===== src/rtl/lsu_mem_port_if.sv =====
// Memory bus between the load/store unit (master) and the data memory (slave).
interface lsu_mem_port_if;
    logic        mem_req;
    logic [3:0]  mem_we;
    logic [31:0] mem_addr;
    logic [31:0] mem_wdata;
    logic        mem_gnt;
    logic        mem_rvalid;
    logic [31:0] mem_rdata;

    modport master (
        output mem_req,
        output mem_we,
        output mem_addr,
        output mem_wdata,
        input  mem_gnt,
        input  mem_rvalid,
        input  mem_rdata
    );

    modport slave (
        input  mem_req,
        input  mem_we,
        input  mem_addr,
        input  mem_wdata,
        output mem_gnt,
        output mem_rvalid,
        output mem_rdata
    );
endinterface


===== src/rtl/lsu_mem_port.sv =====
// Load/store unit memory port: accepts one pipeline access at a time, drives a
// req/gnt + rvalid memory bus, lane-shifts stores and extends loads.
// Optional: define LSU_MISALIGN_TRAP_EN to trap misaligned half/word accesses
// (no bus request, one-cycle misalign_err pulse) instead of issuing them.
module lsu_mem_port (
    input  logic                  clk,
    input  logic                  rst,
    input  logic                  valid,
    input  logic                  dmemen,
    input  logic [3:0]            dmemwe,
    input  logic [3:0]            LD_sel,
    input  logic [31:0]           addr,
    input  logic [31:0]           wdata,
    output logic                  stall,
    output logic [31:0]           rdata,
    output logic                  rdata_valid,
    output logic                  misalign_err,
    lsu_mem_port_if.master        bus
);

    typedef enum logic [1:0] {StIdle, StReq, StWaitR, StDone} state_e;

    state_e      state_q, state_d;
    logic [31:0] addr_q, addr_d;
    logic [3:0]  we_q, we_d;
    logic [31:0] wdata_q, wdata_d;
    logic        load_q, load_d;
    logic [3:0]  ld_sel_q, ld_sel_d;
    logic [1:0]  off_q, off_d;
    logic [31:0] rdata_q, rdata_d;
    logic        mis_q, mis_d;

    logic        accept;
    logic        is_load_in;
    logic [2:0]  size_in;
    logic        noop_in;
    logic        mis_in;
    logic [7:0]  we_shift;
    logic [31:0] rd_shift;
    logic [31:0] rd_ext;

    // Decode access size of the presented instruction; 0 marks an unsupported code.
    always_comb begin
        is_load_in = (dmemwe == 4'b0000);
        size_in    = 3'd0;
        if (is_load_in) begin
            case (LD_sel)
                4'b0001, 4'b0101: size_in = 3'd1;
                4'b0011, 4'b0111: size_in = 3'd2;
                4'b1111:          size_in = 3'd4;
                default:          size_in = 3'd0;
            endcase
        end else begin
            case (dmemwe)
                4'b0001: size_in = 3'd1;
                4'b0011: size_in = 3'd2;
                4'b1111: size_in = 3'd4;
                default: size_in = 3'd0;
            endcase
        end
        noop_in = (size_in == 3'd0);
`ifdef LSU_MISALIGN_TRAP_EN
        mis_in = ((size_in == 3'd2) && addr[0]) || ((size_in == 3'd4) && (addr[1:0] != 2'b00));
`else
        mis_in = 1'b0;
`endif
        we_shift = {4'b0000, dmemwe} << addr[1:0];
    end

    // Pick the addressed byte/half out of the returned word and extend it.
    always_comb begin
        rd_shift = bus.mem_rdata >> {off_q, 3'b000};
        case (ld_sel_q)
            4'b0001: rd_ext = {{24{rd_shift[7]}}, rd_shift[7:0]};
            4'b0011: rd_ext = {{16{rd_shift[15]}}, rd_shift[15:0]};
            4'b1111: rd_ext = rd_shift;
            4'b0101: rd_ext = {24'h000000, rd_shift[7:0]};
            4'b0111: rd_ext = {16'h0000, rd_shift[15:0]};
            default: rd_ext = 32'h0000_0000;
        endcase
    end

    assign accept = (state_q == StIdle) && valid && dmemen;

    // Next-state and datapath latching.
    always_comb begin
        state_d  = state_q;
        addr_d   = addr_q;
        we_d     = we_q;
        wdata_d  = wdata_q;
        load_d   = load_q;
        ld_sel_d = ld_sel_q;
        off_d    = off_q;
        rdata_d  = rdata_q;
        mis_d    = 1'b0;
        case (state_q)
            StIdle: begin
                if (accept) begin
                    addr_d   = {addr[31:2], 2'b00};
                    we_d     = (is_load_in || noop_in || mis_in) ? 4'b0000 : we_shift[3:0];
                    wdata_d  = wdata << {addr[1:0], 3'b000};
                    load_d   = is_load_in;
                    ld_sel_d = LD_sel;
                    off_d    = addr[1:0];
                    mis_d    = mis_in;
                    if (noop_in) begin
                        rdata_d = 32'h0000_0000;
                        state_d = StDone;
                    end else if (mis_in) begin
                        state_d = StDone;
                    end else begin
                        state_d = StReq;
                    end
                end
            end
            StReq: begin
                // rvalid arriving together with gnt belongs to nothing yet.
                if (bus.mem_gnt) begin
                    state_d = load_q ? StWaitR : StDone;
                end
            end
            StWaitR: begin
                if (bus.mem_rvalid) begin
                    rdata_d = rd_ext;
                    state_d = StDone;
                end
            end
            StDone: begin
                state_d = StIdle;
            end
            default: state_d = StIdle;
        endcase
    end

    // State and datapath registers with synchronous reset.
    always_ff @(posedge clk) begin
        if (rst) begin
            state_q  <= StIdle;
            addr_q   <= 32'h0000_0000;
            we_q     <= 4'b0000;
            wdata_q  <= 32'h0000_0000;
            load_q   <= 1'b0;
            ld_sel_q <= 4'b0000;
            off_q    <= 2'b00;
            rdata_q  <= 32'h0000_0000;
            mis_q    <= 1'b0;
        end else begin
            state_q  <= state_d;
            addr_q   <= addr_d;
            we_q     <= we_d;
            wdata_q  <= wdata_d;
            load_q   <= load_d;
            ld_sel_q <= ld_sel_d;
            off_q    <= off_d;
            rdata_q  <= rdata_d;
            mis_q    <= mis_d;
        end
    end

    // A trapped access reaches DONE exactly in its misalign_err cycle, so that pulse
    // also suppresses rdata_valid.
    assign stall = !rst && (accept || (state_q == StReq) || (state_q == StWaitR));
    assign bus.mem_req   = !rst && (state_q == StReq);
    assign bus.mem_we    = we_q;
    assign bus.mem_addr  = addr_q;
    assign bus.mem_wdata = wdata_q;
    assign rdata         = rdata_q;
    assign misalign_err  = mis_q;
    assign rdata_valid   = (state_q == StDone) && load_q && !mis_q;

endmodule


===== src/flat_wrapper.sv =====
// flat-port wrapper written by rule: the top's interface ports become plain ports
module lsu_mem_port_flat 
  (clk, rst, valid, dmemen, dmemwe, LD_sel, addr, wdata, stall, rdata, rdata_valid, misalign_err, bus_mem_req, bus_mem_we, bus_mem_addr, bus_mem_wdata, bus_mem_gnt, bus_mem_rvalid, bus_mem_rdata);
  lsu_mem_port_if bus_i ();
  input  logic clk;
  input  logic rst;
  input  logic valid;
  input  logic dmemen;
  input  logic [3:0] dmemwe;
  input  logic [3:0] LD_sel;
  input  logic [31:0] addr;
  input  logic [31:0] wdata;
  output logic stall;
  output logic [31:0] rdata;
  output logic rdata_valid;
  output logic misalign_err;
  output wire logic [$bits(bus_i.mem_req)-1:0] bus_mem_req;
  output wire logic [$bits(bus_i.mem_we)-1:0] bus_mem_we;
  output wire logic [$bits(bus_i.mem_addr)-1:0] bus_mem_addr;
  output wire logic [$bits(bus_i.mem_wdata)-1:0] bus_mem_wdata;
  input wire logic [$bits(bus_i.mem_gnt)-1:0] bus_mem_gnt;
  input wire logic [$bits(bus_i.mem_rvalid)-1:0] bus_mem_rvalid;
  input wire logic [$bits(bus_i.mem_rdata)-1:0] bus_mem_rdata;
  assign bus_mem_req = bus_i.mem_req;
  assign bus_mem_we = bus_i.mem_we;
  assign bus_mem_addr = bus_i.mem_addr;
  assign bus_mem_wdata = bus_i.mem_wdata;
  assign bus_i.mem_gnt = bus_mem_gnt;
  assign bus_i.mem_rvalid = bus_mem_rvalid;
  assign bus_i.mem_rdata = bus_mem_rdata;
  lsu_mem_port u_core (.clk(clk), .rst(rst), .valid(valid), .dmemen(dmemen), .dmemwe(dmemwe), .LD_sel(LD_sel), .addr(addr), .wdata(wdata), .stall(stall), .rdata(rdata), .rdata_valid(rdata_valid), .misalign_err(misalign_err), .bus(bus_i));
endmodule

===== config.mk =====
export PLATFORM = ihp-sg13g2
export DESIGN_NAME = lsu_mem_port_flat
export DESIGN_NICKNAME = d
export VERILOG_FILES = /design/src/rtl/lsu_mem_port_if.sv /design/src/rtl/lsu_mem_port.sv /design/src/flat_wrapper.sv
export SDC_FILE = /design/constraint.sdc
export NUM_CORES = 1
export LEC_CHECK = 0
export ABC_AREA = 1
export BUFFER_PORTS_ARGS = -buffer_cell sg13g2_buf_4
export CAP_MARGIN = 10
export CORE_UTILIZATION = 48
export DETAILED_ROUTE_END_ITERATION = 6
export GPL_TIMING_DRIVEN = 0
export HOLD_SLACK_MARGIN = 0.02
export PLACE_DENSITY = 0.79
export SYNTH_ARGS = -nofsm -noshare
export SYNTH_HDL_FRONTEND = slang
export SYNTH_SLANG_ARGS = --single-unit

===== constraint.sdc =====
create_clock -name clk -period 1.15 [get_ports clk]
set_input_delay 0.115 -clock clk [delete_from_list [all_inputs] [get_ports clk]]
set_output_delay 0.115 -clock clk [all_outputs]
set_load 0.02 [all_outputs]

# After elaboration in Yosys (flattened, before gate mapping)
# Cells that the tools add are included.
# word_totals
ff_bits,107
input_bits,110
out_inout_bits,104
wordCells,64
# classes
n_eq_ne,20
n_shift,3
mux,15
n_reduce_logical,18
# op_table
operator,n
case mux 32 bit (5 select lines),1
two-way mux 32 bit,3
case mux 32 bit (2 select lines),1
left shift 32 x 5 -> 32 bit,1
right shift 32 x 5 -> 32 bit,1
case mux 3 bit (3 select lines),2
equality test 4 x 3 -> 1 bit (second input constant),4
equality test 4 x 1 -> 1 bit (second input constant),3
equality test 4 x 2 -> 1 bit (second input constant),3
equality test 4 bit (second input constant),3
two-way mux 2 bit,4
case mux 2 bit (4 select lines),1
logical AND 1 bit,5
equality test 2 bit (second input constant),2
zero test 4 bit,1
two-way mux 4 bit,1
!= test 2 x 1 -> 1 bit (second input constant),2
!= test 2 bit (second input constant),2
AND reduction 4 bit,1
OR reduction 2 bit,2
left shift 4 x 2 -> 4 bit,1
zero test 3 bit,1
logical OR 1 bit,3
two-way mux 3 bit,1
other kinds (7),7

# Depth between registers and ports, before layout
# Gate-level depths: netlist of run 1.
# depth
depth_word,8
ltp_mapped,11
mapped_depth_nobuf,9

# Worst setup path before layout of run 1
# No wires, ideal clock.
# synth_timing
kind,flip-flop to flip-flop
start,reg u_core.state_q[0]
end,reg u_core.rdata_q[6] (netlist: u_core.rdata[6])
setup_ns,0.118
arrival_time_ns,0.974
required_ns,1.032
path_slack_ns,0.057
stages_incl_launch_ff,12
path_buffers,4
synth_period_minus_slack_ns,1.093
cell_sequence,dfrbpq_1 buf_8 nor2_2 nor2b_2 buf_8 nand3_1 buf_8 nand2_2 buf_8 nand2_1 nand2_1 nor2_1
# synth_between
elab_chain_len,5
word_cells_on_any_way,10
classes_between,eq/ne (4); mux (1); reduce/logical (5)
# synth_rtl
item,line,text
"start, declared",lsu_mem_port.sv:23,"state_e state_q, state_d;"
"start signal, assigned",lsu_mem_port.sv:138,state_q <= StIdle;
"start signal, assigned",lsu_mem_port.sv:148,state_q <= state_d;
zero test 2 bit,"lsu_mem_port.sv:83, lsu_mem_port.sv:96",
logical AND 1 bit (2 in series),lsu_mem_port.sv:83,assign accept = (state_q == StIdle) && valid && dmemen;
!= test 2 x 1 -> 1 bit (no line),--,
AND reduction 4 bit (no line),--,
"end signal, assigned",lsu_mem_port.sv:155,rdata_q <= rdata_d;
"end, declared",lsu_mem_port.sv:30,"logic [31:0] rdata_q, rdata_d;"
# Several ways; a longest one is shown, not always the timed one.
# A chain may end at the register's enable or synchronous reset.

# Final worst setup path of run 1
# layout_timing
start,reg u_core.off_q[0]
end,reg u_core.rdata_q[5] (netlist: u_core.rdata[5])
# layout_between
elab_chain_len,4
# layout_rtl
item,line,text
"start, declared",lsu_mem_port.sv:29,"logic [1:0] off_q, off_d;"
"start signal, assigned",lsu_mem_port.sv:144,off_q <= 2'b00;
"start signal, assigned",lsu_mem_port.sv:154,off_q <= off_d;
right shift 32 x 5 -> 32 bit,lsu_mem_port.sv:72,"rd_shift = bus.mem_rdata >> {off_q, 3'b000};"
case mux 32 bit (5 select lines),lsu_mem_port.sv:73,case (ld_sel_q)
two-way mux 32 bit,lsu_mem_port.sv:123,if (bus.mem_rvalid) begin
case mux 32 bit (2 select lines),lsu_mem_port.sv:96,case (state_q)
# Every way passes these cells. The select of a mux whose other input is x is not followed.

==> results of run 1 <==
[sequential cells by signal, indices dropped and copies added (netlist names)]
signal and cells:
u_core.bus.mem_wdata 32, u_core.rdata 32, u_core.bus.mem_addr 30, u_core.bus.mem_we 4
u_core.ld_sel_q 4, u_core.off_q 2, u_core.state_q 2, u_core.load_q 1
[routing by layer]
layer / GRT usage / vias up / routed length (µm)
Metal1: - / 3604 / -
Metal2: 0.339 / 3318 / 18200
Metal3: 0.197 / 362 / 14900
Metal4: 0.00898 / 2 / 2510
Metal5: 0.00103 / - / 72
[through the flow]
step	util	power [mW]	cell area [µm²]	hold slack (ns)	worst slack (ns)
final	0.824	11.7	18400	0.0605	-0.0643
after detailed placement	0.685	7.83	15300	0.280	-0.433
after global placement	0.666	7.72	14900	0.279	-0.0975
after floorplan	-	6.81	11900	0.214	0.0574
after CTS	0.794	11.5	17800	0.0258	-0.0528
after global routing	0.824	12.1	18400	0.0494	-0.124
[area by class of cell]
class,instances,share of cell area
Sequential cell,107,0.285
Buffer,58,0.0428
Inverter,94,0.0298
Timing Repair Buffer,356,0.287
Clock inverter,5,0.00148
Clock buffer,17,0.0407
Multi-Input combinational cell,548,0.269
Tie cell,110,0.0433
[where the power goes]
part	internal (mW)	switching (mW)
combinational	1.43	1.40
clock	2.10	1.10
sequential	5.54	0.159
[logic make-up (layout without fill, tap and decap cells)]
family / count (synthesis) / after routing / share of synthesized area
muxes: 2 / 2 / 0.00327
buffers and inverters: 159 / 530 / 0.107
other: 2 / 110 / 0.00131
DFF: 107 / 107 / 0.473
and+or+nand+nor: 332 / 332 / 0.236
AOI/OAI and AO/OA: 214 / 214 / 0.180
[what timing repair did]
action / in CTS / in global routing
hold buffers: 41 / 1
setup buffers: 31 / 20
gates resized for setup: 143 / 95
hold endpoints to repair: 41 / 1
pin swaps: 27 / 54
setup endpoints to repair: 106 / 104
[cell usage in the layout, fill, tap and decap left out]
master and count:
dlygate4sd3_1 42, a21oi_2 25, and3_1 2, nand4_1 1, nand3b_1 1, nor3_1 2
nor2_1 82, nor2b_2 2, nand2b_1 10, nor4_1 1, and2_1 1, nand3_1 67
buf_16 25, inv_2 2, a221oi_1 2, tiehi 107, a22oi_1 21, buf_1 84
o21ai_1 82, inv_4 4, mux2_1 2, a21oi_1 84, nand2_1 106, dfrbpq_1 103
buf_4 217, dfrbpq_2 4, inv_1 92, buf_2 16, tielo 3, buf_8 47
nor2_2 26, inv_8 1, nor3_2 1, nand2_2 30
[how the worst max path moves through the flow]
stage	startpoint	to	slack, ns	cells after the start
floorplan	u_core.state_q[0]	u_core.rdata[6]	0.06	11
global placement	u_core.state_q[1]	u_core.rdata[17]	-0.1	10
detailed placement	u_core.state_q[1]	u_core.rdata[26]	-0.43	12
CTS	u_core.state_q[0]	u_core.bus.mem_wdata[4]	-0.05	11
global route	u_core.off_q[0]	u_core.rdata[6]	-0.12	11
finish	u_core.off_q[0]	u_core.rdata[5]	-0.06	11
[Yosys cell counts, types with 3 or more instances]
master    count  area share
dfrbpq_1    107        0.47
nor2_1      104       0.068
a21oi_1     108       0.088
nand2b_1     10      0.0082
nand3_1      67       0.055
o21ai_1      82       0.067
buf_2        20       0.016
nor2_2        4      0.0039
nand2_1     135       0.088
a22oi_1      21       0.021
inv_1        89       0.044
buf_8         4      0.0085
buf_4         6      0.0079
inv_2         3      0.0020
buf_1        34       0.022
[critical path: cells and delay by family (launching register included)]
kind,cells,cell delay [ns]
buffers and inverters,4,0.34
AOI/OAI and AO/OA,2,0.16
DFF,1,0.23
and+or+nand+nor,5,0.34
==> results_dict.tcl, run 1 <==
set metrics [dict create \
    antenna_found_initial 0 \
    grt_pass1_vias 7203 \
    io_pins 214 \
    min_from "bus_mem_gnt" \
    drt_iter0_drc 572 \
    final_layout_size_suffix_gt1_frac 0.309 \
    clock_skew_ns 0.00357 \
    reg2reg_depth 11 \
    die_x_um 187 \
    max-vdd-ir-drop_uv 72700 \
    crit_fanout 8 \
    fin_tns_setup_ns -0.604 \
    seq_area_frac_synth 0.473 \
    p_per_area_mw_per_mm2 637 \
    row_count 39 \
    fillCellCount 817 \
    critPathLaunchType "flip-flop" \
    rsz0062_at_grt "yes" \
    worst_slew_pin_slew_ns 0.249 \
    critical-path-max-stage-delay_ns 0.23 \
    ant_nets 0 \
    setup_viol 28 \
    io_buffers 209 \
    synth-seq-cells 107 \
    crit_chain "buf_8 > buf_8 > buf_8 > buf_8 > a21oi_2 > nand2_1 > o21ai_1 > nand2_2 > nand2_1 > nand2_1 > nor2_1" \
    grt_max_degree 17 \
    period_needed_ns 1.21 \
    cts-root-buf "buf_8" \
    status "finished with violations" \
    clock_sinks 107 \
    firstDrtPassIters 5 \
    multi_input_area_mm2 0.00496 \
    clkTransAtPathRegs_ns 0.03 \
    hp-class "in -> reg" \
    hold_viol_final 0 \
    violations "fanout limit, setup timing" \
    syn_inst 816 \
    final_cell_count_no_fill 1295 \
    timing.critical_path.arrival_ns 1.39 \
    regArea_mm2 0.00525 \
    grt_usage 0.133 \
    post_drt_via_cell_ratio 5.63 \
    routed-via-count 7286 \
    initial_core_util 0.496 \
    final_net_count 1402 \
    wl_per_cell_um 27.6 \
    drt_wl_total_um 35800 \
    area_growth_pct 66.2 \
    avgSynthCellArea_um2 13.6 \
    r2r-start "u_core.off_q[0]" \
    gp_congestion 0.597 \
    clock_path_buffers 2 \
    required_ns 1.33 \
    cp-end-kind "flip-flop" \
    syn-cell-area_mm2 0.0111 \
    yosysWarnings 1 \
    cts_tree "done" \
    maxCapViolCount 0 \
    ys.flop_type "dfrbpq_1" \
    critPathKind "reg -> reg" \
    slew_violations 0 \
    fmax_mhz 824 \
    min_to "u_core.state_q[0]" \
    dp_cells 1189 \
    fin_crit_sh 1.06 \
    nWellTaps 0 \
    holdPathStages 3 \
    ys_types 32 \
    drv_fanout 1 \
    r2r_setup_slack_ns -0.06 \
    drc 0 \
    crit_top_cell "buf_8" \
    clk_latency_ns 0.30 \
    slew_headroom 0.901 \
    die_h_um 187 \
    htree_num_levels 4 \
    setup_ws_ns -0.0643 \
    n_antenna_cell 0 \
    grt_pass1_wl_um 51300 \
    cts_made_buffers 17 \
    die_area_mm2 0.0350 \
    regToRegEndpoint "u_core.rdata[5]" \
    cpMaxStageDelayCell "dfrbpq_2" \
    p_leak_nw 447 \
    hpwl_um 25700 \
    gr-total-overflow 0 \
    core_area_mm2 0.0224 \
]
(Power assumes the default switching activity.)
==> inputs of run 2 (changes only) <==
RECOVER_POWER = 50   (was not set)
==> run 2 against run 1 <==
  * The run still ends with fanout limit, setup timing unresolved
  * Sequential share of layout area rose by 0.75 points
  * Fmax rose by 0.38%
  * Non-clock buffer count did not move
  * Sequential cell count did not move
  * Critical path depth did not move
  * Power fell by 1.2%
  * Register-to-register slack barely moved
  * Count of clock-buffer cells in the layout did not move
  * Cell area fell by 2.6%
  * Routed wire length rose by 0.23%
  * Global-route usage did not move
  * Worst setup slack improved by 0.0046 ns
  * Largest cell class unchanged
  * Largest power group unchanged
  * Highest routed layer unchanged
==> results_dict.tcl, run 2 (synthesis results as in run 1) <==
set metrics [dict create \
    setup_ws_ns -0.0597 \
    mostFrequentLayoutCell "buf_4" \
    gr-total-overflow 0 \
    clock_skew_ns 0.00377 \
    grt_pass1_vias 7203 \
    die_area_mm2 0.0350 \
    die_x_um 187 \
    grt_pass1_wl_um 51300 \
    placed_cell_area_mm2 0.0153 \
    clock_path_buffers 2 \
    r2r-start "u_core.off_q[0]" \
    timing.critical_path.arrival_ns 1.39 \
    rsz0062_at_grt "yes" \
    critPathKind "reg -> reg" \
    fillCellCount 868 \
    max-vdd-ir-drop_uv 72200 \
    final_cell_mix "buf_4, buf_1, tiehi, nand2_1, dfrbpq_1" \
    ant_nets 0 \
    final_net_count 1402 \
    crit_path_end "u_core.rdata[5]" \
    hpwl_um 25700 \
    routed-via-count 7320 \
    clock_sinks 107 \
    final_layout_size_suffix_gt1_frac 0.259 \
    io_buffers 209 \
    worst_slew_pin_slew_ns 0.244 \
    swShare 0.229 \
    cp-end-kind "flip-flop" \
    slew_headroom 0.903 \
    cts_tree "done" \
    crit_fanout 8 \
    p_int_mw 8.93 \
    core_area_mm2 0.0224 \
    cts_made_buffers 17 \
    gp_congestion 0.597 \
    final_area_mm2 0.0179 \
    status "finished with violations" \
    violations "fanout limit, setup timing" \
    clk_latency_ns 0.30 \
    pwr-share-comb 0.233 \
    area_growth_pct 61.9 \
    pre_cts_ws_ns -0.433 \
    firstDrtPassIters 5 \
    initial_core_util 0.496 \
    setup_viol 30 \
    die_h_um 187 \
    post_drt_via_cell_ratio 5.65 \
    p_leak_nw 458 \
    maxCapViolCount 0 \
    period_needed_ns 1.21 \
    drc 0 \
    htree_num_levels 4 \
    regToRegEndpoint "u_core.rdata[5]" \
    fin_crit_sh 1.05 \
    clkPwrFrac 0.276 \
    nWellTaps 0 \
    r2r_setup_slack_ns -0.06 \
    antenna_found_initial 0 \
    p_per_area_mw_per_mm2 646 \
    grt_max_degree 17 \
    io_pins 214 \
    slew_violations 0 \
    critPathLaunchType "flip-flop" \
    hp-class "in -> reg" \
    hold_viol_final 0 \
    reg2reg_depth 11 \
    seqPwrFrac 0.491 \
    fmax_mhz 827 \
    cts-root-buf "buf_8" \
    drt_iter0_drc 513 \
    drv_fanout 1 \
    row_count 39 \
    required_ns 1.33 \
    post-route-util 0.803 \
    dp_cells 1189 \
    drt_wl_total_um 35800 \
    wl_per_cell_um 27.7 \
    clkTransAtPathRegs_ns 0.03 \
    switching_power_mw 2.65 \
    n_antenna_cell 0 \
    final_cell_count_no_fill 1295 \
    critPathLaunch "u_core.off_q[0]" \
    grt_usage 0.133 \
    power_mw 11.6 \
]
-- run 2: changes by cell type in the layout (fill, tap and decap cells not counted) --
cell / before / now
buf_1: 84 / 149
buf_4: 217 / 152
-- run 2: worst min-delay path by stage --
stage / depth (start not counted) / startpoint / endpoint
5_1_grt: 3 / bus_mem_gnt / u_core.state_q[0]
3_3_place_gp: 3 / addr[10] / u_core.bus.mem_addr[10]
6_report: 3 / bus_mem_gnt / u_core.state_q[0]
3_5_place_dp: 3 / addr[4] / u_core.bus.mem_addr[4]
4_1_cts: 3 / LD_sel[2] / u_core.ld_sel_q[2]
2_1_floorplan: 2 / addr[28] / u_core.bus.mem_addr[28]
-- run 2: through the flow --
stage	hold slack (ns)	TNS, ns
final	0.0624	-0.640
after floorplan	0.214	0
after global placement	0.279	-2.68
after CTS	0.0258	-1.64
after detailed placement	0.280	-28.79
after global routing	0.0494	-3.81
-- run 2: area by class of cell --
cell class,count,area [µm²],share of cell area
Timing Repair Buffer,356,4820,0.269
Buffer,58,789,0.0440
Sequential cell,107,5250,0.292
Clock buffer,17,749,0.0417
Inverter,94,550,0.0306
Clock inverter,5,27.2,0.00152
Multi-Input combinational cell,548,4960,0.277
Tie cell,110,798,0.0445
-- run 2: worst max-delay path: stages (launching register included) --
cell and delay, ns:
dfrbpq_2 0.23, buf_8 0.10, buf_8 0.08, buf_8 0.08
buf_8 0.08, a21oi_2 0.07, nand2_1 0.06, o21ai_1 0.09
nand2_2 0.09, nand2_1 0.07, nand2_1 0.06, nor2_1 0.07
-- run 2: timing repair --
item	4_1_cts	5_1_grt
setup buffers	31	20
hold buffers	41	1
cloned	0	0
endpoints found under the hold margin	41	1
gates resized for setup	143	95
pin swaps	27	54
setup endpoints to repair	106	104
-- run 2: routing by layer --
layer | track usage | vias up | wire [µm]
Metal2 | 0.339 | 3337 | 18100
Metal1 | - | 3602 | -
Metal5 | 0.00103 | - | 106
Metal3 | 0.197 | 375 | 14900
Metal4 | 0.00898 | 6 | 2690
-- run 2: power by group through the flow --
stage	Clock, mW	Combinational, mW	Sequential (mW)
4_1_cts	3.22	2.57	5.69
3_5_place_dp	0	2.11	5.72
2_1_floorplan	0	0.940	5.87
3_3_place_gp	0	2.01	5.71
6_report	3.20	2.70	5.69
5_1_grt	3.39	2.90	5.71
